`src/rtl/succ_req_issuer.sv`:
```
// succ_req_issuer
//   Walks one source node's successor list in successor memory and issues the
//   successors as 8-lane request beats toward the node filter bank. Each valid
//   lane carries the source node's path count and one successor node number.
//   Lanes that do not carry a request always drive nodenum=12'hFFT-reserved
//   pattern (12'hFFF) with paths=0, because filters match on nodenum alone.
//
// Ports
//   i_clk, i_rst          clock, synchronous active-high reset
//   i_start               start pulse, honoured only while idle
//   i_src_paths           path count of the source node
//   i_succ_base           address of the first successor entry
//   i_succ_count          number of successor entries
//   o_busy                high while a list is being processed (incl. done cycle)
//   o_done                one-cycle pulse after the last beat is accepted
//   o_mem_rd_en/o_mem_addr  successor-memory read port (data returns next cycle)
//   i_mem_rdata           successor node number
//   o_req_vld             per-lane valid of the current beat (nonzero only in SEND)
//   o_req_paths           per-lane path payload
//   o_req_nodenum         per-lane destination node number
//   i_req_rdy             downstream accepts the beat
module succ_req_issuer #(
    parameter int PAYLOAD_WIDTH = 16,
    parameter int ADDR_WIDTH    = 12,
    parameter int CNT_WIDTH     = 6
) (
    input  logic                          i_clk,
    input  logic                          i_rst,
    input  logic                          i_start,
    input  logic [PAYLOAD_WIDTH-1:0]      i_src_paths,
    input  logic [ADDR_WIDTH-1:0]         i_succ_base,
    input  logic [CNT_WIDTH-1:0]          i_succ_count,
    output logic                          o_busy,
    output logic                          o_done,
    output logic                          o_mem_rd_en,
    output logic [ADDR_WIDTH-1:0]         o_mem_addr,
    input  logic [11:0]                   i_mem_rdata,
    output logic [7:0]                    o_req_vld,
    output logic [7:0][PAYLOAD_WIDTH-1:0] o_req_paths,
    output logic [7:0][11:0]              o_req_nodenum,
    input  logic                          i_req_rdy
);

    typedef enum logic [2:0] {IDLE, FETCH, DRAIN, SEND, FIN} state_t;

    state_t                          state;
    state_t                          state_nxt;

    logic [PAYLOAD_WIDTH-1:0]        paths_q;
    logic [ADDR_WIDTH-1:0]           cursor;
    logic [CNT_WIDTH-1:0]            remaining;
    logic [2:0]                      lane_idx;   // slot the next read fills
    logic                            rd_pend;    // a read was issued last cycle
    logic [2:0]                      pend_slot;  // slot that read belongs to

    logic [7:0]                      beat_vld;
    logic [7:0][11:0]                beat_node;
    logic [7:0][PAYLOAD_WIDTH-1:0]   beat_paths;

    // State register
    always_ff @(posedge i_clk) begin
        if (i_rst) state <= IDLE;
        else       state <= state_nxt;
    end

    // Next-state logic
    always_comb begin
        state_nxt = state;
        case (state)
            IDLE:  if (i_start) state_nxt = (i_succ_count == '0) ? FIN : FETCH;
            // Stop after the 8th slot of the beat or the last list entry.
            FETCH: if (lane_idx == 3'd7 || remaining == CNT_WIDTH'(1)) state_nxt = DRAIN;
            DRAIN: state_nxt = SEND;
            SEND:  if (i_req_rdy) state_nxt = (remaining != '0) ? FETCH : FIN;
            FIN:   state_nxt = IDLE;
            default: state_nxt = IDLE;
        endcase
    end

    // Datapath: list cursor, read pipeline and beat registers
    always_ff @(posedge i_clk) begin
        if (i_rst) begin
            paths_q    <= '0;
            cursor     <= '0;
            remaining  <= '0;
            lane_idx   <= '0;
            rd_pend    <= 1'b0;
            pend_slot  <= '0;
            beat_vld   <= '0;
            beat_node  <= '1;
            beat_paths <= '0;
        end else begin
            rd_pend   <= (state == FETCH);
            pend_slot <= lane_idx;

            case (state)
                IDLE: begin
                    if (i_start) begin
                        paths_q   <= i_src_paths;
                        cursor    <= i_succ_base;
                        remaining <= i_succ_count;
                        lane_idx  <= '0;
                    end
                end
                FETCH: begin
                    cursor    <= cursor + ADDR_WIDTH'(1);
                    remaining <= remaining - CNT_WIDTH'(1);
                    lane_idx  <= lane_idx + 3'd1;
                end
                SEND: begin
                    if (i_req_rdy) begin
                        beat_vld   <= '0;
                        beat_node  <= '1;
                        beat_paths <= '0;
                        lane_idx   <= '0;
                    end
                end
                default: ;
            endcase

            // Read data lands one cycle after its strobe; never overlaps SEND.
            if (rd_pend) begin
                beat_vld[pend_slot]   <= 1'b1;
                beat_node[pend_slot]  <= i_mem_rdata;
                beat_paths[pend_slot] <= paths_q;
            end
        end
    end

    // Outputs
    always_comb begin
        o_busy      = (state != IDLE);
        o_done      = (state == FIN);
        o_mem_rd_en = (state == FETCH);
        o_mem_addr  = cursor;
        o_req_vld   = '0;
        for (int unsigned k = 0; k < 8; k++) begin
            o_req_nodenum[k] = '1;
            o_req_paths[k]   = '0;
            // Partially filled lanes stay hidden until the beat is complete.
            if (state == SEND && beat_vld[k]) begin
                o_req_nodenum[k] = beat_node[k];
                o_req_paths[k]   = beat_paths[k];
            end
        end
        if (state == SEND) o_req_vld = beat_vld;
    end

endmodule

```
`config.mk`:
```
export PLATFORM = asap7
export DESIGN_NAME = succ_req_issuer
export DESIGN_NICKNAME = d
export VERILOG_FILES = /design/src/rtl/succ_req_issuer.sv
export SDC_FILE = /design/constraint.sdc
export NUM_CORES = 1
export LEC_CHECK = 0
export ABC_AREA = 1
export ABC_CLOCK_PERIOD_IN_PS = 350
export BUFFER_PORTS_ARGS = -buffer_cell BUFx4_ASAP7_75t_R
export CAP_MARGIN = 20
export CORE_UTILIZATION = 57
export CORNER = TC
export DETAILED_ROUTE_END_ITERATION = 7
export PLACE_DENSITY = 0.85
export SYNTH_ARGS = -nofsm -noshare
export SYNTH_HDL_FRONTEND = slang
export SYNTH_SLANG_ARGS = --single-unit
```
`constraint.sdc`:
```
# times in ps, capacitances in fF
create_clock -name i_clk -period 350 [get_ports i_clk]
set_clock_uncertainty 10 [all_clocks]
set_input_delay 70 -clock i_clk [delete_from_list [all_inputs] [get_ports i_clk]]
set_output_delay 70 -clock i_clk [all_outputs]
set_load 5 [all_outputs]
```
==> results.yml, run 1 <==
final_layout:
  antenna-diode-count: 0
  finalInstanceArea_um2: 254
  layoutNonFillerInstCount: 2166
  most_frequent_standard_cell_in_the_layout_excluding_fill_and_tap_cells: "NOR2x1_ASAP7_75t_R"
  highest_count_cells_in_the_layout_ignoring_fill_and_taps: "379 x NOR2x1_ASAP7_75t_R, 275 x DFFHQNx1_ASAP7_75t_R, 223 x NAND2x1_ASAP7_75t_R, 174 x INVx1_ASAP7_75t_R, 154 x BUFx4_ASAP7_75t_R"
  share_of_final_layout_standard_cells_stronger_than_drive_strength_1_pct: 32.9
  synthToLayoutAreaGrowth_pct: 24.7
  nets: 2056
worst_setup_path:
  worstSetupStartpointType: "flip-flop"
  critPathArrivalTime_ps: 313
  critical_path.endpoint_type: "output pin"
  critical_path.max_stage_delay_ps: 76
  setup.worst_path.start: "state[2]"
  critical_path_maximum_fanout: 13
  critical-path-slowest-cell: "DFFHQNx2_ASAP7_75t_R"
  rr_startpoint: "state[1]"
  crit_path_cell_trace: "AND3x4, AND2x6, NAND2x1, BUFx4"
  timing.critical_path.required_ps: 270
  path_class: "flip-flop to output pin"
grt:
  grt_first_pass_wirelength_mm: 7.43
  global_route.overflow_total: 0
  grt_pass1_vias: 14100
  grt_max_degree: 51
  grtUsageTotal_pct: 13.2
power:
  cellLeakagePower_nw: 290
  switching_power_mw: 0.536
  seqPwrFrac_pct: 50.7
  switching_share_pct: 26.5
  power_per_cell_area_nw_per_um2: 7970
  power.clock.fraction_pct: 36.5
  worst_ir_drop_vdd_uv: 3430
  combPwrFrac_pct: 12.8
  p_int_mw: 1.48
status:
  violated_checks: "setup timing"
  run_status: "finished, violations left"
routing:
  detail_route.drc_violations: 0
  vias: 15300
  detail_route.wirelength_mm: 4.95
  wl_m3_mm: 2.53
  detailedRoute.firstPassIterationCount: 4
  detailed_router_s_first_iteration_violation_count: 334
  routedLengthm2_mm: 1.69
  routedWlPerCell_um: 2.28
  vias_per_cell: 7.07
  ant_nets: 0
  m4RoutedLength_um: 554
die:
  ios: 297
  dieArea_um2: 436
  die_width_um: 20.9
  die-height_um: 20.9
  start_util_pct: 57.9
  floorplan.rows: 69
  core_box_area_um2: 351
timing:
  rsz_0062_raised_after_global_routing: "yes"
  max_slew_margin_pct: 57.5
  timing.final.crit_period_ps: 393
  slew_viol_final: 0
  post-route-worst-setup-slack_ps: -43.3
  finalSetupViolations: 235
  tightest_slew_ps: 136
  fmax_ghz: 2.54
  final.period_utilization_pct: 112
  count_of_final_hold_check_violations: 0
  finalSetupTns_ps: -7971
synthesis:
  yosys-top-cells-area: "DFFHQNx1_ASAP7_75t_R 40%, NOR2x1_ASAP7_75t_R 16%, NAND2x1_ASAP7_75t_R 11%"
  synth_top_cell_area_share_pct: 39.6
  synth_area_per_cell_um2: 0.118
  ys_seq_elements: 276
  synthesis.yosys.warnings: 1
  synth-seq-area-share_pct: 39.6
  syn-cell-area_um2: 203
  synth.net_count: 1775
  netlist.top_cell.by_area: "DFFHQNx1_ASAP7_75t_R"
  synth.lib_cells_used.distinct: 31
  syn-instance-count: 1725
cts:
  reg_clk_slew_reported_paths_ps: 16
  cts.root.buffer_cell: "BUFx4_ASAP7_75t_R"
  cts-buffers-inserted: 34
  cts.htree.levels: 2
  clk_path_buf_depth: 3
  cts_sinks: 276
  clock_latency_ps: 93
  tritoncts: "built"
hold_path:
  min_path_type: "input pin to flip-flop"
  hold_path_startpoint: "i_src_paths[0]"
placement:
  worst_setup_slack_post_dpl_ps: 17.0
  placed_cells_incl_taps: 2073
  dp_hpwl_mm: 3.45
  globalplace.congestion: 0.571
  numPortBuffers: 296
  placed_cell_areas_um2: 232
run:
  maxCapViolCount: 0
-- what timing repair did --
item / in CTS / in global routing
pin swaps: 41 / 40
hold buffers: 7 / 0
resized for setup: 240 / 110
endpoints found under the hold margin: 7 / 0
setup buffers: 8 / 13
cloned: 8 / 1
endpoints found under the setup margin: 234 / 395
-- area by class of cell --
type | count | area, um^2
Clock buffer | 58 | 7.95
Fill cell | 1652 | 97.6
Inverter | 187 | 8.49
Multi-Input combinational cell | 1133 | 108
Sequential cell | 276 | 80.5
Tap cell | 138 | 4.02
Timing Repair Buffer | 374 | 44.3
-- cells by family (layout without fill, tap and decap cells) --
| logic type | Yosys count | count (layout) | synth area share, % |
|---|---|---|---|
| and+or+nand+nor | 806 | 812 | 35.2 |
| buffers and inverters | 322 | 619 | 9.13 |
| AOI/OAI and AO/OA | 317 | 317 | 15.8 |
| DFF | 276 | 276 | 39.6 |
| xor gates and xnor gates | 4 | 4 | 0.315 |
-- sequential cells by signal, indices dropped and copies added (netlist names) --
signal and count:
paths_q 16, beat_node 96, rd_pend 1, o_mem_addr 12, pend_slot 3, beat_paths 128, beat_vld 8, lane_idx 3
remaining 6, state 3
-- worst paths after layout --
check                      end  slack [ps]  depth (start not counted)
min reg2reg       pend_slot[2]          45                          1
max          o_req_nodenum[65]         -43                          4
max reg2reg     beat_paths[25]           9                         10
min                 paths_q[0]           6                          2
-- stage by stage --
step           power [mW]  hold slack (ps)  util, %
6_report             2.02             6.08     72.2
5_1_grt              2.06             1.00     72.2
4_1_cts              2.01             3.17     71.2
3_5_place_dp         1.29             45.3     66.2
3_3_place_gp         1.29             45.4     66.2
2_1_floorplan        1.24             43.0        -
-- worst max-delay path, delay by kind of cell, from the launching register on --
| family | cells | cell delay, ps |
|---|---|---|
| flip-flops | 1 | 76 |
| buffers and inverters | 1 | 33 |
| AND/OR/NAND/NOR | 3 | 104 |
-- synth_stat cells --
cell and number:
AND2x2_ASAP7_75t_R 17, AND3x1_ASAP7_75t_R 140, AND3x4_ASAP7_75t_R 1, AND4x1_ASAP7_75t_R 3, AO21x1_ASAP7_75t_R 110, AO221x1_ASAP7_75t_R 1, AOI21x1_ASAP7_75t_R 32, AOI221x1_ASAP7_75t_R 1
AOI22x1_ASAP7_75t_R 6, BUFx12f_ASAP7_75t_R 1, BUFx2_ASAP7_75t_R 129, BUFx3_ASAP7_75t_R 1, BUFx4f_ASAP7_75t_R 2, BUFx6f_ASAP7_75t_R 2, DFFHQNx1_ASAP7_75t_R 276, INVx1_ASAP7_75t_R 182
INVx2_ASAP7_75t_R 3, INVx3_ASAP7_75t_R 2, NAND2x1_ASAP7_75t_R 248, NAND2x2_ASAP7_75t_R 11, NAND3x1_ASAP7_75t_R 2, NOR2x1_ASAP7_75t_R 379, NOR2x2_ASAP7_75t_R 1, NOR3x1_ASAP7_75t_R 1
OA211x2_ASAP7_75t_R 16, OA21x2_ASAP7_75t_R 135, OAI21x1_ASAP7_75t_R 16, OR3x1_ASAP7_75t_R 2, OR4x1_ASAP7_75t_R 1, XNOR2x2_ASAP7_75t_R 1, XOR2x2_ASAP7_75t_R 3
-- metal layers --
layer / global-route usage [%] / vias to the layer above / share of wire (%)
M4: 3.73 / 220 / 11
M2: 29.4 / 8067 / 34
M1: - / 5940 / -
M6: 0 / 0 / 0
M3: 27.9 / 1081 / 51
M7: 0 / - / 0
M5: 3.10 / 0 / 3.7
-- power groups by stage --
stage	logic [mW]	registers [mW]	clock network [mW]
3_5_place_dp	0.236	1.05	0
5_1_grt	0.268	1.02	0.769
3_3_place_gp	0.234	1.05	0
4_1_cts	0.251	1.02	0.736
2_1_floorplan	0.217	1.02	0
6_report	0.258	1.02	0.738
No activity file was read; power rests on OpenSTA's default activity.
==> run 2, diff against run 1 <==
Settings changed: CTS_BUF_LIST set to BUFx4_ASAP7_75t_R BUFx8_ASAP7_75t_R BUFx16f_ASAP7_75t_R.
==> results.yml, run 2 (synthesis gave the netlist of run 1 again) <==
final_layout:
  max_flop_register: "beat_paths"
  top_regs: "beat_paths (128), beat_node (96), paths_q (16)"
  nets: 2058
  regArea_um2: 80.5
  multi_input_comb_area_um2: 108
  most_frequent_standard_cell_in_the_layout_excluding_fill_and_tap_cells: "NOR2x1_ASAP7_75t_R"
  highest_count_cells_in_the_layout_ignoring_fill_and_taps: "379 x NOR2x1_ASAP7_75t_R, 275 x DFFHQNx1_ASAP7_75t_R, 222 x NAND2x1_ASAP7_75t_R, 206 x BUFx4_ASAP7_75t_R, 175 x INVx1_ASAP7_75t_R"
  synthToLayoutAreaGrowth_pct: 24.7
  finalInstanceArea_um2: 254
  share_of_final_layout_standard_cells_stronger_than_drive_strength_1_pct: 33.0
  layout_utilization_pct: 72.2
  antenna-diode-count: 0
  largest_reg_flops: 128
  n_fill_cell: 1662
cts:
  tritoncts: "built"
  cts.root.buffer_cell: "BUFx4_ASAP7_75t_R"
  cts-buffers-inserted: 34
  cts.htree.levels: 2
  reg_clk_slew_reported_paths_ps: 15
  cts_sinks: 276
  clock_latency_ps: 93
  clk_path_buf_depth: 3
routing:
  detailedRoute.firstPassIterationCount: 5
  detail_route.wirelength_mm: 4.97
  routedWlPerCell_um: 2.29
  m4RoutedLength_um: 519
  routedLengthm2_mm: 1.72
  vias_per_cell: 7.08
  wl_m3_mm: 2.53
  vias: 15400
  detail_route.drc_violations: 0
  ant_nets: 0
  detailed_router_s_first_iteration_violation_count: 355
status:
  run_status: "finished, violations left"
  violated_checks: "setup timing"
die:
  die-height_um: 20.9
  start_util_pct: 57.9
  die_width_um: 20.9
  dieArea_um2: 436
  floorplan.rows: 69
  core_box_area_um2: 351
  ios: 297
hold_path:
  hold-path-cell-count: 2
  hold_path_startpoint: "i_src_paths[5]"
  min_path_type: "input pin to flip-flop"
worst_setup_path:
  timing.critical_path.required_ps: 270
  path_buf_inv: 1
  critPathArrivalTime_ps: 314
  worstSetupStartpointType: "flip-flop"
  critical_path.max_stage_delay_ps: 76
  critical_path.endpoint_type: "output pin"
  critical_path_cell_count: 4
  critical_path.top_delay_family: "simple AND/OR/NAND/NOR gates"
  setup.worst_path.start: "state[2]"
  critical-path-slowest-cell: "DFFHQNx2_ASAP7_75t_R"
  rr_startpoint: "state[1]"
  critical_path_maximum_fanout: 13
  path_class: "flip-flop to output pin"
  crit_path_cell_trace: "AND3x4, AND2x6, NAND2x1, BUFx4"
  worstRegToRegCells: 10
grt:
  grtUsagem4_pct: 3.88
  grt_pass1_vias: 14100
  global_route.overflow_total: 0
  grtUsageTotal_pct: 13.3
  grt_use_m3_pct: 27.6
  global_route.usage.m2_pct: 29.6
  grt_max_degree: 51
  grt_first_pass_wirelength_mm: 7.47
  globalRoute.busiestLayer: "M2"
placement:
  globalplace.congestion: 0.571
  numPortBuffers: 296
  placed_cell_areas_um2: 232
  dp_hpwl_mm: 3.45
  worst_setup_slack_post_dpl_ps: 17.0
timing:
  slew_viol_final: 0
  post-route-worst-setup-slack_ps: -43.7
  rsz_0062_raised_after_global_routing: "yes"
  timing.final.crit_period_ps: 394
  finalSetupViolations: 235
  final.period_utilization_pct: 112
  count_of_final_hold_check_violations: 0
  max_slew_margin_pct: 57.5
  fmax_ghz: 2.54
  tightest_slew_ps: 136
power:
  seqPwrFrac_pct: 49.2
  switching_power_mw: 0.536
  power.clock.fraction_pct: 38.3
  switching_share_pct: 25.7
  power_per_cell_area_nw_per_um2: 8210
  p_int_mw: 1.55
  combPwrFrac_pct: 12.5
  cellLeakagePower_nw: 289
  worst_ir_drop_vdd_uv: 3310
run:
  maxCapViolCount: 0
## run 2: power groups by stage
stage / sequential (mW) / clock, mW / combinational (mW)
floorplan: 1.02 / 0 / 0.217
global placement: 1.05 / 0 / 0.234
detailed placement: 1.05 / 0 / 0.236
CTS: 1.02 / 0.796 / 0.251
global route: 1.02 / 0.830 / 0.270
finish: 1.02 / 0.798 / 0.260
## run 2: timing repair
| item | CTS | global route |
|---|---|---|
| resized for setup | 191 | 105 |
| setup buffers | 9 | 14 |
| setup endpoints to repair | 234 | 395 |
| pin swaps | 32 | 30 |
| endpoints found under the hold margin | 7 | 0 |
| hold buffers | 7 | 0 |
| gates cloned | 8 | 1 |
## run 2: final timing paths
kind | endpoint | slack (ps)
max | o_req_nodenum[65] | -44
min | paths_q[5] | 7
max reg2reg | beat_paths[33] | 7
min reg2reg | pend_slot[2] | 45
## run 2: layout make-up
class / instances / share of cell area, %
inverters: 187 / 3.34
flip-flops and latches: 276 / 31.7
multi-input cells: 1132 / 42.7
repair buffers: 377 / 17.2
clock buffers: 58 / 3.46
well taps: 138 / 1.59
## run 2: layer usage
| metal | part of all wire, % | vias up |
|---|---|---|
| M3 | 51 | 1029 |
| M5 | 4.1 | 0 |
| M7 | 0 | - |
| M1 | - | 5943 |
| M4 | 10 | 235 |
| M2 | 35 | 8149 |
| M6 | 0 | 0 |
## run 2: through the flow
step	power, mW	hold WS (ps)	TNS, ps	instances
4_1_cts	2.07	3.33	-8375	2154
2_1_floorplan	1.24	43.0	0	1725
6_report	2.08	6.77	-8315	2168
5_1_grt	2.12	0.643	-11250	2168
3_5_place_dp	1.29	45.3	0	2073
3_3_place_gp	1.29	45.4	0	2073
==> run 3, diff against run 2 <==
Settings changed: ABC_CLOCK_PERIOD_IN_PS 350 to 400, TNS_END_PERCENT set to 30.
Clock period 350 ps to 400 ps, I/O delays scaled along.
==> results.yml, run 3 (synthesis gave the netlist of run 1 again) <==
hold_path:
  hold_path_startpoint: "i_succ_base[7]"
  hold-path-cell-count: 3
  min_path_type: "input pin to flip-flop"
  hold_end: "o_mem_addr[7]"
timing:
  fmax_ghz: 2.47
  final.period_utilization_pct: 101
  finalSetupTns_ps: -90.2
  slew_viol_final: 0
  finalSetupViolations: 61
  max_slew_margin_pct: 53.9
  count_of_final_hold_check_violations: 0
  post-route-worst-setup-slack_ps: -4.07
  tightest_slew_ps: 147
  timing.final.crit_period_ps: 404
  rsz_0062_raised_after_global_routing: "yes"
placement:
  worst_setup_slack_post_dpl_ps: 38.0
  globalplace.congestion: 0.569
  dp_hpwl_mm: 3.45
  numPortBuffers: 296
  placed_cell_areas_um2: 232
worst_setup_path:
  critical_path_maximum_fanout: 7
  critPathArrivalTime_ps: 314
  critical_path.max_stage_delay_ps: 57
  worstRegToRegCells: 9
  timing.critical_path.required_ps: 310
  critical_path.top_delay_family: "simple AND/OR/NAND/NOR gates"
  critical-path-slowest-cell: "DFFHQNx1_ASAP7_75t_R"
  path_buf_inv: 3
  regToRegSetupSlack_ps: 18
  path_class: "flip-flop to output pin"
  worstSetupStartpointType: "flip-flop"
  critical_path.reg2reg.endpoint: "beat_node[59]"
  critical_path.endpoint_type: "output pin"
  crit_path_cell_trace: "INVx2, AND3x4, BUFx6f, AND2x6, NAND2x1, BUFx4f"
  rr_startpoint: "state[0]"
final_layout:
  antenna-diode-count: 0
  finalInstanceArea_um2: 248
  top_regs: "beat_paths (128), beat_node (96), paths_q (16)"
  most_frequent_standard_cell_in_the_layout_excluding_fill_and_tap_cells: "NOR2x1_ASAP7_75t_R"
  nets: 2035
  highest_count_cells_in_the_layout_ignoring_fill_and_taps: "379 x NOR2x1_ASAP7_75t_R, 275 x DFFHQNx1_ASAP7_75t_R, 243 x NAND2x1_ASAP7_75t_R, 181 x INVx1_ASAP7_75t_R, 154 x BUFx4_ASAP7_75t_R"
  layout_utilization_pct: 70.6
  share_of_final_layout_standard_cells_stronger_than_drive_strength_1_pct: 30.6
  largest_reg_flops: 128
  max_flop_register: "beat_paths"
  synthToLayoutAreaGrowth_pct: 21.9
grt:
  grt_pass1_vias: 13700
  global_route.overflow_total: 0
  grt_max_degree: 56
  grt_first_pass_wirelength_mm: 7.24
  grtUsageTotal_pct: 12.9
routing:
  routedLengthm2_mm: 1.77
  detailed_router_s_first_iteration_violation_count: 299
  detail_route.drc_violations: 0
  m4RoutedLength_um: 515
  vias_per_cell: 7.01
  vias: 15000
  routedWlPerCell_um: 2.30
  ant_nets: 0
  detailedRoute.firstPassIterationCount: 4
  wl_m3_mm: 2.48
  detail_route.wirelength_mm: 4.93
status:
  run_status: "finished, violations left"
  violated_checks: "setup timing"
die:
  start_util_pct: 57.9
  dieArea_um2: 436
  die-height_um: 20.9
  core_box_area_um2: 351
  die_width_um: 20.9
  ios: 297
  floorplan.rows: 69
cts:
  cts_sinks: 276
  cts.htree.levels: 2
  clock_latency_ps: 93
  tritoncts: "built"
  cts-buffers-inserted: 34
  reg_clk_slew_reported_paths_ps: 15
  clk_path_buf_depth: 3
  cts.root.buffer_cell: "BUFx4_ASAP7_75t_R"
power:
  power_per_cell_area_nw_per_um2: 7110
  worst_ir_drop_vdd_uv: 2670
  cellLeakagePower_nw: 277
run:
  maxCapViolCount: 0
run 3: cell types whose count changed in the layout (fill, tap and decap cells not counted), moves of 7 or more:
cell and change:
BUFx4f_ASAP7_75t_R +80, NAND2x2_ASAP7_75t_R -21, BUFx6f_ASAP7_75t_R -42, NAND2x1_ASAP7_75t_R +21, BUFx2_ASAP7_75t_R -7, BUFx4_ASAP7_75t_R -52
run 3: power breakdown:
part | switching, mW | internal (mW)
sequential | 0.0435 | 0.852
clock | 0.283 | 0.370
combinational | 0.132 | 0.0813
run 3: final cells by class:
cell class / count / area [um^2]
inverter: 187 / 8.33
sequential: 276 / 80.5
clock buffer: 52 / 7.86
clock inverter: 1 / 0.0583
fill: 1801 / 103
multi-input combinational: 1132 / 107
tap: 138 / 4.02
timing repair buffer: 354 / 40.6
run 3: worst min-delay path, delay by kind of cell:
| kind | cells | cell delay (ps) |
|---|---|---|
| AO/OA/AOI/OAI | 2 | 21 |
| buffers and inverters | 1 | 22 |
run 3: routing by layer:
metal	up-vias	GRT usage, %	part of all wire [%]
M2	7922	29.0	36
M7	-	0	0
M1	5892	-	-
M6	0	0	0
M5	0	2.63	3.4
M3	960	27.0	50
M4	230	3.73	10
run 3: worst max path at each step:
stage / start / end / slack, ps / depth (start not counted)
6_report: state[0] / o_req_nodenum[84] / -4 / 6
5_1_grt: state[0] / o_req_nodenum[84] / -15 / 6
4_1_cts: state[1] / o_req_nodenum[79] / -15 / 5
3_5_place_dp: state[0] / beat_node[53] / 38 / 7
3_3_place_gp: state[0] / o_req_paths[69] / 47 / 5
2_1_floorplan: state[1] / o_req_nodenum[10] / 46 / 6
run 3: per-stage QoR:
step,hold slack (ps),std cells,power (mW)
final,7.66,2140,1.76
after CTS,5.25,2132,1.76
after global routing,2.52,2140,1.80
after detailed placement,46.8,2067,1.12
after global placement,45.7,2067,1.12
after floorplan,43.0,1725,1.08
run 3: timing repair:
action                     CTS  global route
gates cloned                 2             7
setup buffers               10             1
setup endpoints to repair  226           227
pin swaps                   68            30
hold buffers                 0             0
gates resized for setup     98           161
